<file path="src/rtl/axis_arb_pkg.sv">
// axis_arb_pkg: register offsets and FSM encoding shared by the packet arbiter.
package axis_arb_pkg;
    localparam logic [11:0] ARB_CTRL_OFS = 12'h0;
    localparam logic [11:0] ARB_MASK_OFS = 12'h4;
    localparam logic [11:0] ARB_STAT_OFS = 12'h8;
    localparam logic [11:0] ARB_CNT_OFS  = 12'hC;
    localparam logic [0:0]  ST_IDLE      = 1'b0;
    localparam logic [0:0]  ST_XFER      = 1'b1;
endpackage

</file>
<file path="src/rtl/axis_skid_buf.sv">
// axis_skid_buf: 2-entry skid buffer; o_valid, o_data and o_ready all come straight from flops,
// so there is no combinational path from i_ready to o_ready.
module axis_skid_buf #(
    parameter int W = 8
) (
    input  logic         clk,
    input  logic         resetn,
    input  logic         i_valid,
    input  logic [W-1:0] i_data,
    output logic         o_ready,
    output logic         o_valid,
    output logic [W-1:0] o_data,
    input  logic         i_ready
);
    logic         r_valid, r_skid_valid;
    logic [W-1:0] r_data, r_skid_data;
    logic         w_acc, w_free;
    assign o_ready = ~r_skid_valid;
    assign w_acc   = i_valid & ~r_skid_valid;
    assign w_free  = ~r_valid | i_ready;
    assign o_valid = r_valid;
    assign o_data  = r_data;
    always_ff @(posedge clk or negedge resetn) begin
        if (!resetn) begin
            r_valid      <= 1'b0;
            r_data       <= '0;
            r_skid_valid <= 1'b0;
            r_skid_data  <= '0;
        end else if (w_free) begin
            r_valid      <= r_skid_valid | w_acc;
            r_data       <= r_skid_valid ? r_skid_data : w_acc ? i_data : r_data;
            r_skid_valid <= 1'b0;
        end else if (w_acc) begin
            r_skid_valid <= 1'b1;
            r_skid_data  <= i_data;
        end
    end
endmodule

</file>
<file path="src/rtl/axis_pkt_arbiter.sv">
// axis_pkt_arbiter: packet-granular round-robin merge of NUM_IN AXI-stream inputs, APB configured.
// Define AXIS_PKT_ARB_CNT_EN to add the PKT_CNT register at 0xC.
module axis_pkt_arbiter
    import axis_arb_pkg::*;
#(
    parameter int NUM_IN = 2,
    parameter int DATA_W = 8,
    parameter int ID_W   = 3
) (
    input  logic                     clk,
    input  logic                     resetn,
    input  logic [NUM_IN-1:0]        s_axis_tvalid,
    input  logic [NUM_IN*DATA_W-1:0] s_axis_tdata,
    input  logic [NUM_IN-1:0]        s_axis_tlast,
    output logic [NUM_IN-1:0]        s_axis_tready,
    output logic                     m_axis_tvalid,
    output logic [DATA_W-1:0]        m_axis_tdata,
    output logic                     m_axis_tlast,
    output logic [ID_W-1:0]          m_axis_tid,
    input  logic                     m_axis_tready,
    input  logic [11:0]              paddr,
    input  logic                     psel,
    input  logic                     penable,
    input  logic                     pwrite,
    input  logic [31:0]              pwdata,
    output logic [31:0]              prdata,
    output logic                     pready,
    output logic                     pslverr
);
    localparam int PW = DATA_W + 1 + ID_W;
    logic [0:0]        r_state;
    logic [ID_W-1:0]   r_grant, r_last_grant;
    logic              r_enable;
    logic [NUM_IN-1:0] r_mask;
    logic [31:0]       r_prdata;
    logic              r_pslverr;
    logic [NUM_IN-1:0] w_req, w_sel;
    logic [ID_W-1:0]   w_pick;
    logic [DATA_W-1:0] w_data;
    logic [PW-1:0]     w_m_payload;
    logic [31:0]       w_status;
    logic              w_skid_rdy, w_acc, w_eop, w_setup, w_unused;
    assign w_req    = s_axis_tvalid & r_mask & {NUM_IN{r_enable}};
    assign w_sel    = {{(NUM_IN-1){1'b0}}, 1'b1} << r_grant;
    assign s_axis_tready = (r_state == ST_XFER && w_skid_rdy) ? w_sel : '0;
    assign w_acc    = |(s_axis_tvalid & s_axis_tready);
    assign w_eop    = w_acc & |(s_axis_tlast & w_sel);
    assign w_setup  = psel & ~penable;
    assign w_status = {23'd0, r_state == ST_XFER, 5'd0, 3'(r_grant)};
    assign w_unused = ^pwdata;
    // Walk the doubled request vector upward from last_grant+1; the smallest index wins.
    always_comb begin
        w_pick = r_last_grant;
        for (int k = 2*NUM_IN-1; k >= 0; k--)
            if (k > int'(r_last_grant) && w_req[k % NUM_IN]) w_pick = ID_W'(k % NUM_IN);
    end
    always_comb begin
        w_data = '0;
        for (int i = 0; i < NUM_IN; i++)
            if (w_sel[i]) w_data = s_axis_tdata[i*DATA_W +: DATA_W];
    end
    always_ff @(posedge clk or negedge resetn) begin
        if (!resetn) begin
            r_state      <= ST_IDLE;
            r_grant      <= '0;
            r_last_grant <= ID_W'(NUM_IN-1);
        end else if (r_state == ST_IDLE) begin
            if (|w_req) begin
                r_grant <= w_pick;
                r_state <= ST_XFER;
            end
        end else if (w_eop) begin
            r_last_grant <= r_grant;
            r_state      <= ST_IDLE;
        end
    end
    axis_skid_buf #(.W(PW)) u_skid (
        .clk     (clk),
        .resetn  (resetn),
        .i_valid (w_acc),
        .i_data  ({r_grant, |(s_axis_tlast & w_sel), w_data}),
        .o_ready (w_skid_rdy),
        .o_valid (m_axis_tvalid),
        .o_data  (w_m_payload),
        .i_ready (m_axis_tready)
    );
    assign {m_axis_tid, m_axis_tlast, m_axis_tdata} = w_m_payload;
`ifdef AXIS_PKT_ARB_CNT_EN
    logic [31:0] r_pkt_cnt;
    // A clear from APB takes priority over a same-cycle end of packet.
    always_ff @(posedge clk or negedge resetn) begin
        if (!resetn) r_pkt_cnt <= '0;
        else if (w_setup && pwrite && paddr == ARB_CNT_OFS) r_pkt_cnt <= '0;
        else if (w_eop) r_pkt_cnt <= r_pkt_cnt + 32'd1;
    end
`endif
    always_ff @(posedge clk or negedge resetn) begin
        if (!resetn) begin
            r_enable  <= 1'b1;
            r_mask    <= '1;
            r_prdata  <= '0;
            r_pslverr <= 1'b0;
        end else begin
            r_prdata  <= '0;
            r_pslverr <= 1'b0;
            if (w_setup) begin
                case (paddr)
                    ARB_CTRL_OFS: if (pwrite) r_enable <= pwdata[0]; else r_prdata <= {31'd0, r_enable};
                    ARB_MASK_OFS: if (pwrite) r_mask <= pwdata[NUM_IN-1:0]; else r_prdata <= 32'(r_mask);
                    ARB_STAT_OFS: if (pwrite) r_pslverr <= 1'b1; else r_prdata <= w_status;
`ifdef AXIS_PKT_ARB_CNT_EN
                    ARB_CNT_OFS:  r_prdata <= pwrite ? 32'd0 : r_pkt_cnt;
`endif
                    default:      r_pslverr <= 1'b1;
                endcase
            end
        end
    end
    assign prdata  = r_prdata;
    assign pready  = 1'b1;
    assign pslverr = r_pslverr;
endmodule

</file>
<file path="config.mk">
export PLATFORM = asap7
export DESIGN_NAME = axis_pkt_arbiter
export DESIGN_NICKNAME = d
export VERILOG_FILES = /design/src/rtl/axis_arb_pkg.sv /design/src/rtl/axis_skid_buf.sv /design/src/rtl/axis_pkt_arbiter.sv
export SDC_FILE = /design/constraint.sdc
export NUM_CORES = 1
export LEC_CHECK = 0
export ABC_AREA = 1
export BUFFER_PORTS_ARGS = -buffer_cell BUFx2_ASAP7_75t_R
export CAP_MARGIN = 20
export CORE_MARGIN = 1.2
export CORE_UTILIZATION = 45
export CORNER = BC
export DETAILED_ROUTE_END_ITERATION = 6
export GPL_ROUTABILITY_DRIVEN = 0
export PLACE_DENSITY_LB_ADDON = 0.05
export SETUP_SLACK_MARGIN = 50.0
export SYNTH_ARGS = -nofsm -noshare
export SYNTH_HDL_FRONTEND = slang
export SYNTH_SLANG_ARGS = --single-unit
</file>
<file path="constraint.sdc">
# times in ps, capacitances in fF
create_clock -name clk -period 200 [get_ports clk]
set_input_delay 20 -clock clk [delete_from_list [all_inputs] [get_ports clk]]
set_output_delay 20 -clock clk [all_outputs]
set_load 1 [all_outputs]
</file>
==> results of run 1 <==
==> cells in the mapped netlist <==
cell type	count	share of area (%)
AO21x1	6	1.3
NAND3x1	2	0.82
INVx5	1	0.26
AOI21x1	27	8.1
DFFASRHQNx1	41	40
AND3x1	7	1.6
BUFx12f	1	0.67
TIEHIx1	1	0.11
BUFx2	34	6.4
AND2x2	8	1.8
OAI22x1	1	0.37
NAND3x2	2	1.5
NOR2x2	19	7.1
OAI21x1	16	4.8
BUFx6f	2	0.75
OR3x1	1	0.22
OA21x2	2	0.52
TIELOx1	1	0.11
INVx1	47	5.3
BUFx3	1	0.22
INVx2	1	0.15
AND4x1	3	0.78
AND5x1	1	0.30
NAND2x2	2	0.75
NOR2x1	32	7.2
AOI22x1	9	3.4
NAND2x1	26	5.8
==> worst register-to-register path, stage by stage (launching register included) <==
cell and delay [ps]:
DFFASRHQNx1 57, INVx2 11, NOR2x1 18, NAND3x2 19, NAND2x2 14, OAI21x1 17, BUFx10 24, NOR2x2 12
NOR2x2 7
==> cells in the final DEF, fill, tap and decap left out, drive strengths merged, types with 8 or more instances in the layout <==
master     netlist  routed
AND2             8       8
BUF             38     122
DFFASRHQN       41      41
NAND2           28      28
INV             49      50
OAI21           16      16
TIEHI            1      42
NOR2            51      51
AOI22            9       9
TIELO            1      28
AOI21           27      27
==> power breakdown <==
group / internal [mW] / total (mW) / switching (mW) / leakage (nW)
logic: 0.553 / 1.26 / 0.710 / 22.0
registers: 0.424 / 0.471 / 0.0468 / 4.62
clock network: 0.0655 / 0.168 / 0.102 / 0.462
==> cell type report <==
type                    count  area, um2  share of cell area (%)
clock inverters             1     0.0729                   0.139
tie cells                  70       3.06                    5.85
multi-input cells         164       19.1                    36.5
flip-flops and latches     41       15.5                    29.7
well taps                  66       1.92                    3.68
repair buffers            115       9.78                    18.7
inverters                  49       2.25                    4.29
clock buffers               7      0.612                    1.17
==> logic make-up (layout without fill, tap and decap cells) <==
logic type / Yosys count / after routing / share of synthesized area [%]
compound gates: 61 / 61 / 18.5
buf+inv: 87 / 172 / 13.7
flops: 41 / 41 / 39.8
other cells: 2 / 70 / 0.224
simple gates: 103 / 103 / 27.8
==> stage by stage <==
step	TNS [ps]	hold WS, ps
final	0	1.93
after CTS	0	1.33
after global placement	0	33.3
after floorplan	0	-5.79
after detailed placement	0	33.2
after global routing	-0.533	0.447
==> how the worst max path moves through the flow <==
stage                              startpoint               endpoint  slack (ps)  depth (start not counted)
after floorplan                    r_grant[0]       u_skid.o_data[2]           3                          8
after global placement    u_skid.r_skid_valid  u_skid.r_skid_data[7]           7                          7
after detailed placement  u_skid.r_skid_valid  u_skid.r_skid_data[7]           5                          7
after CTS                          r_grant[1]       s_axis_tready[1]           7                          5
after global routing               r_grant[2]       s_axis_tready[1]        -0.5                          5
final                              r_grant[0]       u_skid.o_data[7]           8                          8
==> state kept, by name, indices dropped and copies added (netlist names) <==
| register | flops |
|---|---|
| u_skid.o_data | 12 |
| u_skid.r_skid_data | 12 |
| prdata | 4 |
| r_grant | 3 |
| r_last_grant | 3 |
| r_mask | 2 |
| pslverr | 1 |
| r_enable | 1 |
| r_state | 1 |
| u_skid.o_valid | 1 |
| u_skid.r_skid_valid | 1 |
==> what timing repair did <==
action / in CTS / in global routing
gates cloned: 2 / 0
hold buffers: 20 / 2
endpoints found under the setup margin: 32 / 35
hold endpoints to repair: 35 / 2
setup buffers: 13 / 5
gates resized for setup: 28 / 9
pin swaps: 10 / 9
==> metal layers <==
layer	vias to the layer above	wire length [um]	track usage [%]
M1	1116	-	-
M2	1405	296	16.3
M3	146	313	11.3
M4	43	75	2.95
M5	0	48	2.78
M6	0	0	0
M7	-	0	0
==> run_results.csv, run 1 <==
group,metric,value,unit
outcome,status,"finished clean",
final_layout,area_growth,34.0,%
final_layout,final_area,52.3,um2
min_path,min_path_cells,4,
grt,grt_max_degree,30,
setup_path,path_common_cell,"NOR2x2",
final_layout,finalNetCount,516,
drt,viasPerCell,5.28,
logic_synthesis,syn_area,39.0,um2
sta,worst_slack,7.66,ps
clocking,clkTransAtPathRegs,28,ps
drt,drc_errors,0,
floorplanning,start_util,47.4,%
sta,hold_viol_final,0,
clocking,clock_latency,40,ps
floorplanning,die_w,11.7,um
setup_path,crit_chain,"INVx2 > NOR2x1 > NAND3x2 > NAND2x2 > OAI21x1 > BUFx10 > NOR2x2 > NOR2x2",
placement,io_buffers,59,
final_layout,instances_no_fill,513,
sta,setup_violations,0,
floorplanning,core_area,82.3,um2
grt,grt.total_usage,6.71,%
logic_synthesis,yosys_register_bits,41,
logic_synthesis,ys.warnings.count,1,
power,p_total,1.90,mW
grt,grt_pass1_wl,1200,um
grt,grt_pass1_vias,2566,
setup_path,path_buf_inv,2,
power,powerDensity,36400,nW/um2
clocking,htreeDepth,2,
placement,dpl.cell_count,463,
setup_path,critPathTopFamily,"simple AND/OR/NAND/NOR gates",
min_path,hold_end,"r_mask[0]",
floorplanning,rows,33,
logic_synthesis,synth.avg_cell_area,0.133,um2
run,cap_violations,0,
clocking,cts-root-buf,"BUFx2",
setup_path,r2r_start,"r_grant[0]",
min_path,min_from,"pwdata[0]",
final_layout,fin_util,63.6,%
setup_path,path_class,"flop to flop",
sta,max_freq,5200,MHz
min_path,hp-class,"primary input to flop",
floorplanning,die_y,11.7,um
final_layout,fillers,496,
drt,drtPass1Iterations,4,
final_layout,num_antenna_cells,0,
placement,dpl_cell_area,46.5,um2
sta,fin_skew,3.79,ps
clocking,clock-sinks,41,
sta,worstMarginPinSlew,107,ps
clocking,numCtsBuffers,5,
setup_path,r2r-end,"u_skid.o_data[7]",
drt,drtAntennaViolNets,0,
logic_synthesis,yosysSeqAreaShare,39.8,%
final_layout,drive_gt1_share,38.9,%
setup_path,reg2reg_slack,8,ps
clocking,cts_buffer_depth,2,
sta,maxSlewViolCount,0,
placement,hpwl,558,um
setup_path,worstSetupEndpointType,"flop",
sta,post-route-period-util,96.2,%
logic_synthesis,synth.distinct_cells,27,
setup_path,start_kind,"flop",
power,leakage,27.1,nW
logic_synthesis,synthCells,294,
floorplanning,top_level_ports,119,
sta,rsz0062_at_grt,"true",
setup_path,crit_fanout,7,
power,peakVddDrop,0.0114,V
drt,drtIter0Drc,28,
drt,routedWlPerCell,1.43,um
floorplanning,dieArea,137,um2
setup_path,crit_slowest_cell,"DFFASRHQNx1",
clocking,cts_tree,"built",
drt,drt-total-wl,734,um
sta,max_slew_margin,66.5,%
setup_path,r2r.worst_path.cells,8,
setup_path,cp_slowest_stage_delay,57,ps
grt,grt.overflow.total,0,
setup_path,crit_arrival,220,ps
placement,post-place-ws,4.83,ps
drt,num_vias,2710,
setup_path,worstPathRequired,227,ps
sta,fin_crit,192,ps
No activity file was read; power rests on OpenSTA's default activity.
==> run 2: changes to the inputs <==
--- a/config.mk
+++ b/config.mk
@@ -5,11 +5,10 @@
 export SDC_FILE = /design/constraint.sdc
 export NUM_CORES = 1
 export LEC_CHECK = 0
-export ABC_AREA = 1
 export BUFFER_PORTS_ARGS = -buffer_cell BUFx2_ASAP7_75t_R
 export CAP_MARGIN = 20
 export CORE_MARGIN = 1.2
-export CORE_UTILIZATION = 45
+export CORE_UTILIZATION = 44
 export CORNER = BC
 export DETAILED_ROUTE_END_ITERATION = 6
 export GPL_ROUTABILITY_DRIVEN = 0
==> run 2 against run 1 <==
Via count down 2.1%. Global-route usage up 0.56 points. Total power down 18%. Sequential share of layout area up 3.7 points. Maximum frequency up 4.1%. Utilization down 2.4 points. Sequential power up 8.5%. Count of clock-buffer cells in the layout unchanged. Largest power group unchanged. Highest routed layer unchanged.
==> run_results.csv, run 2 <==
group,metric,value,unit
outcome,status,"finished clean",
grt,grt_pass1_wl,1170,um
power,peakVddDrop,0.00851,V
grt,grt.total_usage,7.27,%
setup_path,worstSetupEndpointType,"flop",
sta,rsz0062_at_grt,"true",
final_layout,seqCellArea,15.5,um2
sta,hold_viol_final,0,
run,cap_violations,0,
sta,post-route-period-util,92.4,%
drt,m3_length,349,um
drt,viasPerCell,5.70,
final_layout,num_antenna_cells,0,
final_layout,final_common_cell,"BUFx2",
power,switching_share,36.3,%
drt,drtPass1Iterations,4,
setup_path,critPathTopFamily,"flip-flops",
logic_synthesis,synth.distinct_cells,26,
logic_synthesis,synth_top_area_share,44.7,%
placement,io_buffers,59,
floorplanning,start_util,45.7,%
final_layout,drive_gt1_share,39.8,%
setup_path,crit_fanout,5,
sta,finalSetupTns,0,ps
grt,grt_pass1_vias,2585,
sta,worst_slack,15.3,ps
floorplanning,top_level_ports,119,
clocking,clock_latency,39,ps
power,p_clk_share,10.7,%
drt,drtAntennaViolNets,0,
grt,grt.overflow.total,0,
power,pwr-share-comb,56.4,%
final_layout,fin_util,61.2,%
setup_path,worstPathRequired,227,ps
clocking,clock-sinks,41,
final_layout,fillers,453,
logic_synthesis,synth_most_common_cell,"DFFASRHQNx1",
logic_synthesis,syn_area,34.7,um2
final_layout,final_cell_mix,"BUFx2, TIEHIx1, DFFASRHQNx1",
clocking,numCtsBuffers,5,
floorplanning,die_w,11.3,um
grt,grt_max_degree,31,
drt,drc_errors,0,
setup_path,cp_slowest_stage_delay,54,ps
clocking,clkTransAtPathRegs,27,ps
min_path,hp-class,"primary input to flop",
clocking,cts_buffer_depth,2,
final_layout,area_growth,33.9,%
floorplanning,rows,32,
logic_synthesis,synth_commonest_cells,"DFFASRHQNx1, BUFx2, INVx1, OA21x2, AOI21x1",
clocking,cts_tree,"built",
placement,post-place-ws,9.82,ps
setup_path,path_buf_inv,2,
setup_path,crit_slowest_cell,"DFFASRHQNx1",
logic_synthesis,synth_top_area_cell,"DFFASRHQNx1",
sta,maxSlewViolCount,0,
drt,drt-total-wl,739,um
sta,fin_crit,185,ps
power,intPower,0.990,mW
logic_synthesis,ys.warnings.count,1,
sta,whs,1.89,ps
power,seq_power_share,32.9,%
setup_path,path_class,"flop to flop",
logic_synthesis,ys_async_sr_fraction,100,%
logic_synthesis,yosysSeqAreaShare,44.7,%
sta,max_slew_margin,68.5,%
clocking,cts-root-buf,"BUFx2",
power,p_sw,0.564,mW
floorplanning,core_area,76.0,um2
sta,max_freq,5410,MHz
power,powerDensity,33400,nW/um2
sta,worstMarginPinSlew,101,ps
logic_synthesis,synth.avg_cell_area,0.130,um2
setup_path,crit_chain,"INVx2 > OR4x1 > OA21x2 > BUFx6f > OR3x1 > OAI21x1",
logic_synthesis,synthCells,267,
setup_path,start_kind,"flop",
logic_synthesis,synth_area_leaders,"DFFASRHQNx1, BUFx2, OA21x2",
clocking,htreeDepth,2,
drt,routedWlPerCell,1.59,um
setup_path,crit_arrival,212,ps
power,p_total,1.55,mW
drt,wl_m4,80,um
final_layout,finalNetCount,471,
power,leakage,24.9,nW
drt,drtIter0Drc,70,
logic_synthesis,yosys_register_bits,41,
final_layout,multi_input_area,15.3,um2
floorplanning,die_y,11.3,um
sta,setup_violations,0,
sta,fin_skew,2.84,ps
logic_synthesis,synth-main-ff-cell,"DFFASRHQNx1",
drt,wl_m2,248,um
drt,num_vias,2654,
placement,hpwl,546,um
floorplanning,dieArea,127,um2
run 2: timing repair:
item,in CTS,in global routing
pin swaps,2,4
gates cloned,4,0
setup buffers,10,10
hold buffers,5,0
endpoints found under the hold margin,30,0
endpoints found under the setup margin,35,37
resized for setup,24,6
run 2: worst paths after layout:
path / from / slack, ps / end / depth (start not counted)
max in group asynchronous: resetn / 136 / u_skid.r_skid_data[6] / 3
min: paddr[2] / 2 / prdata[2] / 3
max reg2reg: u_skid.r_skid_valid / 15 / u_skid.o_data[9] / 6
max: u_skid.r_skid_valid / 15 / u_skid.o_data[9] / 6
min in group asynchronous: resetn / 4 / r_last_grant[1] / 2
min reg2reg: u_skid.o_data[11] / 38 / u_skid.o_data[11] / 1
run 2: stage by stage:
stage | cell area [um2] | cells
final | 46.5 | 466
after global routing | 46.5 | 466
after CTS | 45.4 | 456
after detailed placement | 42.2 | 429
after global placement | 42.2 | 429
after floorplan | 38.1 | 335
run 2: layout make-up:
| type | instances | share of cell area, % |
|---|---|---|
| Tap cell | 64 | 4.01 |
| Timing Repair Buffer | 98 | 18.3 |
| Inverter | 35 | 3.35 |
| Clock buffer | 7 | 1.32 |
| Multi-Input combinational cell | 150 | 32.9 |
| Clock inverter | 1 | 0.157 |
| Sequential cell | 41 | 33.4 |
| Tie cell | 70 | 6.58 |
run 2: power by group through the flow:
stage          Clock [mW]  Combinational [mW]  Sequential [mW]
6_report            0.166               0.877            0.511
3_3_place_gp            0               0.700            0.520
4_1_cts             0.168               0.815            0.513
2_1_floorplan           0               0.570            0.521
3_5_place_dp            0               0.703            0.522
5_1_grt             0.178               0.916            0.518
run 2: cells by family (layout without fill, tap and decap cells):
family                 count (synthesis)  count (layout)  synth area share, %
DFF                                   41              41                 44.7
AOI/OAI and AO/OA                     63              63                 19.0
other                                  2              70                0.252
buffers and inverters                 75             141                 13.3
and+or+nand+nor                       86              87                 22.7
run 2: routing by layer:
| metal | share of wire (%) | global-route usage (%) | vias to the layer above |
|---|---|---|---|
| M1 | - | - | 1046 |
| M5 | 8.0 | 3.53 | 0 |
| M2 | 34 | 15.0 | 1399 |
| M3 | 47 | 14.2 | 151 |
| M7 | 0 | 0 | - |
| M6 | 0 | 0 | 0 |
| M4 | 11 | 2.99 | 58 |
run 2: worst reg2reg max path, stage by stage, from the launching register on:
cell and delay (ps):
DFFASRHQNx1 54, INVx2 10, OR4x1 29, OA21x2 30
BUFx6f 20, OR3x1 23, OAI21x1 6
==> run 3: changes to the inputs <==
--- a/config.mk
+++ b/config.mk
@@ -12,6 +12,7 @@
 export CORNER = BC
 export DETAILED_ROUTE_END_ITERATION = 6
 export GPL_ROUTABILITY_DRIVEN = 0
+export GPL_TIMING_DRIVEN = 0
 export PLACE_DENSITY_LB_ADDON = 0.05
 export SETUP_SLACK_MARGIN = 50.0
 export SYNTH_ARGS = -nofsm -noshare
==> run 3 against run 2 <==
Combinational power increased by 0.5%. Sequential cell count did not move. Utilization increased by 2.5 points. Critical path type unchanged. Critical endpoint is now u_skid.o_data[3]. Largest cell class unchanged.
==> run_results.csv, run 3 (synthesized netlist as in run 2, its figures left out) <==
group,metric,value,unit
outcome,status,"finished clean",
floorplanning,top_level_ports,119,
drt,num_vias,2834,
clocking,clock_latency,39,ps
clocking,cts-root-buf,"BUFx2",
clocking,htreeDepth,2,
sta,max_freq,5570,MHz
floorplanning,die_y,11.3,um
grt,grt.overflow.total,0,
sta,max_slew_margin,55.6,%
final_layout,fillers,477,
clocking,clkTransAtPathRegs,27,ps
power,intPower,0.995,mW
power,p_clk_share,10.4,%
final_layout,finalNetCount,501,
sta,fin_crit,179,ps
drt,drc_errors,0,
grt,grt_max_degree,42,
final_layout,final_cell_mix,"BUFx2, TIEHIx1, DFFASRHQNx1",
final_layout,instances_no_fill,495,
sta,rsz0062_at_grt,"true",
power,p_sw,0.563,mW
sta,setup_violations,0,
final_layout,area_growth,39.4,%
sta,hold_viol_final,0,
setup_path,cp_slowest_stage_delay,50,ps
drt,routedWlPerCell,1.57,um
setup_path,worstSetupEndpointType,"flop",
power,leakage,26.6,nW
sta,maxSlewViolCount,0,
clocking,cts_buffer_depth,2,
placement,dpl.cell_count,458,
grt,grt_pass1_vias,2814,
sta,fin_skew,3.34,ps
placement,hpwl,582,um
setup_path,crit_arrival,216,ps
drt,wl_m2,262,um
drt,viasPerCell,5.73,
sta,worstMarginPinSlew,142,ps
placement,io_buffers,59,
setup_path,crit_fanout,5,
power,peakVddDrop,0.00715,V
power,switching_share,36.2,%
clocking,numCtsBuffers,5,
sta,finalSetupTns,0,ps
power,p_total,1.56,mW
setup_path,path_class,"flop to flop",
run,cap_violations,0,
floorplanning,dieArea,127,um2
floorplanning,rows,32,
floorplanning,start_util,45.7,%
setup_path,worstPathRequired,237,ps
clocking,cts_tree,"built",
floorplanning,die_w,11.3,um
final_layout,num_antenna_cells,0,
drt,drt-total-wl,779,um
power,powerDensity,32200,nW/um2
grt,grt.total_usage,7.84,%
floorplanning,core_area,76.0,um2
grt,grt_pass1_wl,1280,um
drt,drtIter0Drc,54,
power,pwr-share-comb,56.5,%
drt,drtPass1Iterations,2,
drt,drtAntennaViolNets,0,
setup_path,crit_chain,"INVx1 > OR4x1 > OA21x2 > BUFx6f > OR4x1 > OA21x2",
setup_path,start_kind,"flop",
final_layout,final_common_cell,"BUFx2",
drt,wl_m4,75,um
final_layout,drive_gt1_share,43.9,%
sta,post-route-period-util,89.7,%
power,seq_power_share,33.1,%
min_path,hp-class,"primary input to asynchronous set/reset pin",
drt,m3_length,387,um
setup_path,crit_slowest_cell,"DFFASRHQNx1",
clocking,clock-sinks,41,
## run 3: changes by cell type in the layout (fill, tap and decap cells not counted), sizes merged
cell  delta
BUF     +31
INV      -1
NOR2     -1
## run 3: power groups by stage
stage,Sequential [mW],Combinational [mW],Clock [mW]
finish,0.516,0.881,0.162
global route,0.524,0.925,0.171
CTS,0.516,0.847,0.162
detailed placement,0.533,0.708,0
global placement,0.531,0.706,0
floorplan,0.521,0.570,0
## run 3: routing by layer
metal,track usage (%),part of all wire [%],up-vias
M1,-,-,1104
M2,15.6,34,1482
M3,16.6,50,188
M4,2.86,9.6,60
M5,2.99,6.9,0
M6,0,0,0
M7,0,0,-
## run 3: cell type report
type,count,area [um2],share of cell area (%)
Multi-Input combinational cell,149,15.0,31.1
Timing Repair Buffer,89,7.30,15.1
Buffer,40,3.43,7.08
Clock buffer,7,0.612,1.26
Sequential cell,41,15.5,32.1
Tie cell,70,3.06,6.32
Inverter,35,1.56,3.22
Tap cell,64,1.87,3.85
## run 3: what timing repair did
| action | in CTS | in global routing |
|---|---|---|
| pin swaps | 3 | 4 |
| endpoints found under the setup margin | 36 | 36 |
| hold endpoints to repair | 5 | 0 |
| gates resized for setup | 23 | 6 |
| hold buffers | 4 | 0 |
| gates cloned | 5 | 0 |
| setup buffers | 15 | 6 |
## run 3: final timing paths
kind | start | endpoint | slack (ps) | cells past startpoint
min in group clk | paddr[2] | prdata[2] | 3 | 3
max in group asynchronous | resetn | r_enable | 147 | 1
max | r_grant[2] | u_skid.o_data[3] | 21 | 6
min | resetn | r_grant[0] | 1 | 1
min reg2reg | u_skid.o_data[11] | u_skid.o_data[11] | 38 | 1
max reg2reg | r_grant[2] | u_skid.o_data[3] | 21 | 6
## run 3: stage by stage
| stage | worst slack, ps | utilization (%) | hold slack [ps] | area [um2] |
|---|---|---|---|---|
| finish | 20.5 | 63.7 | 1.38 | 48.4 |
| global route | 15.3 | 63.7 | 0.546 | 48.4 |
| CTS | 21.9 | 62.7 | 2.25 | 47.7 |
| detailed placement | 11.1 | 58.2 | 36.4 | 44.3 |
| global placement | 10.8 | 58.2 | 36.4 | 44.3 |
| floorplan | 28.2 | - | -5.79 | 38.1 |
## run 3: critical path, delay by kind of cell, from the launching register on
family	cells	cell delay (ps)
simple gates	2	55
flops	1	50
compound gates	2	40
buf+inv	2	29
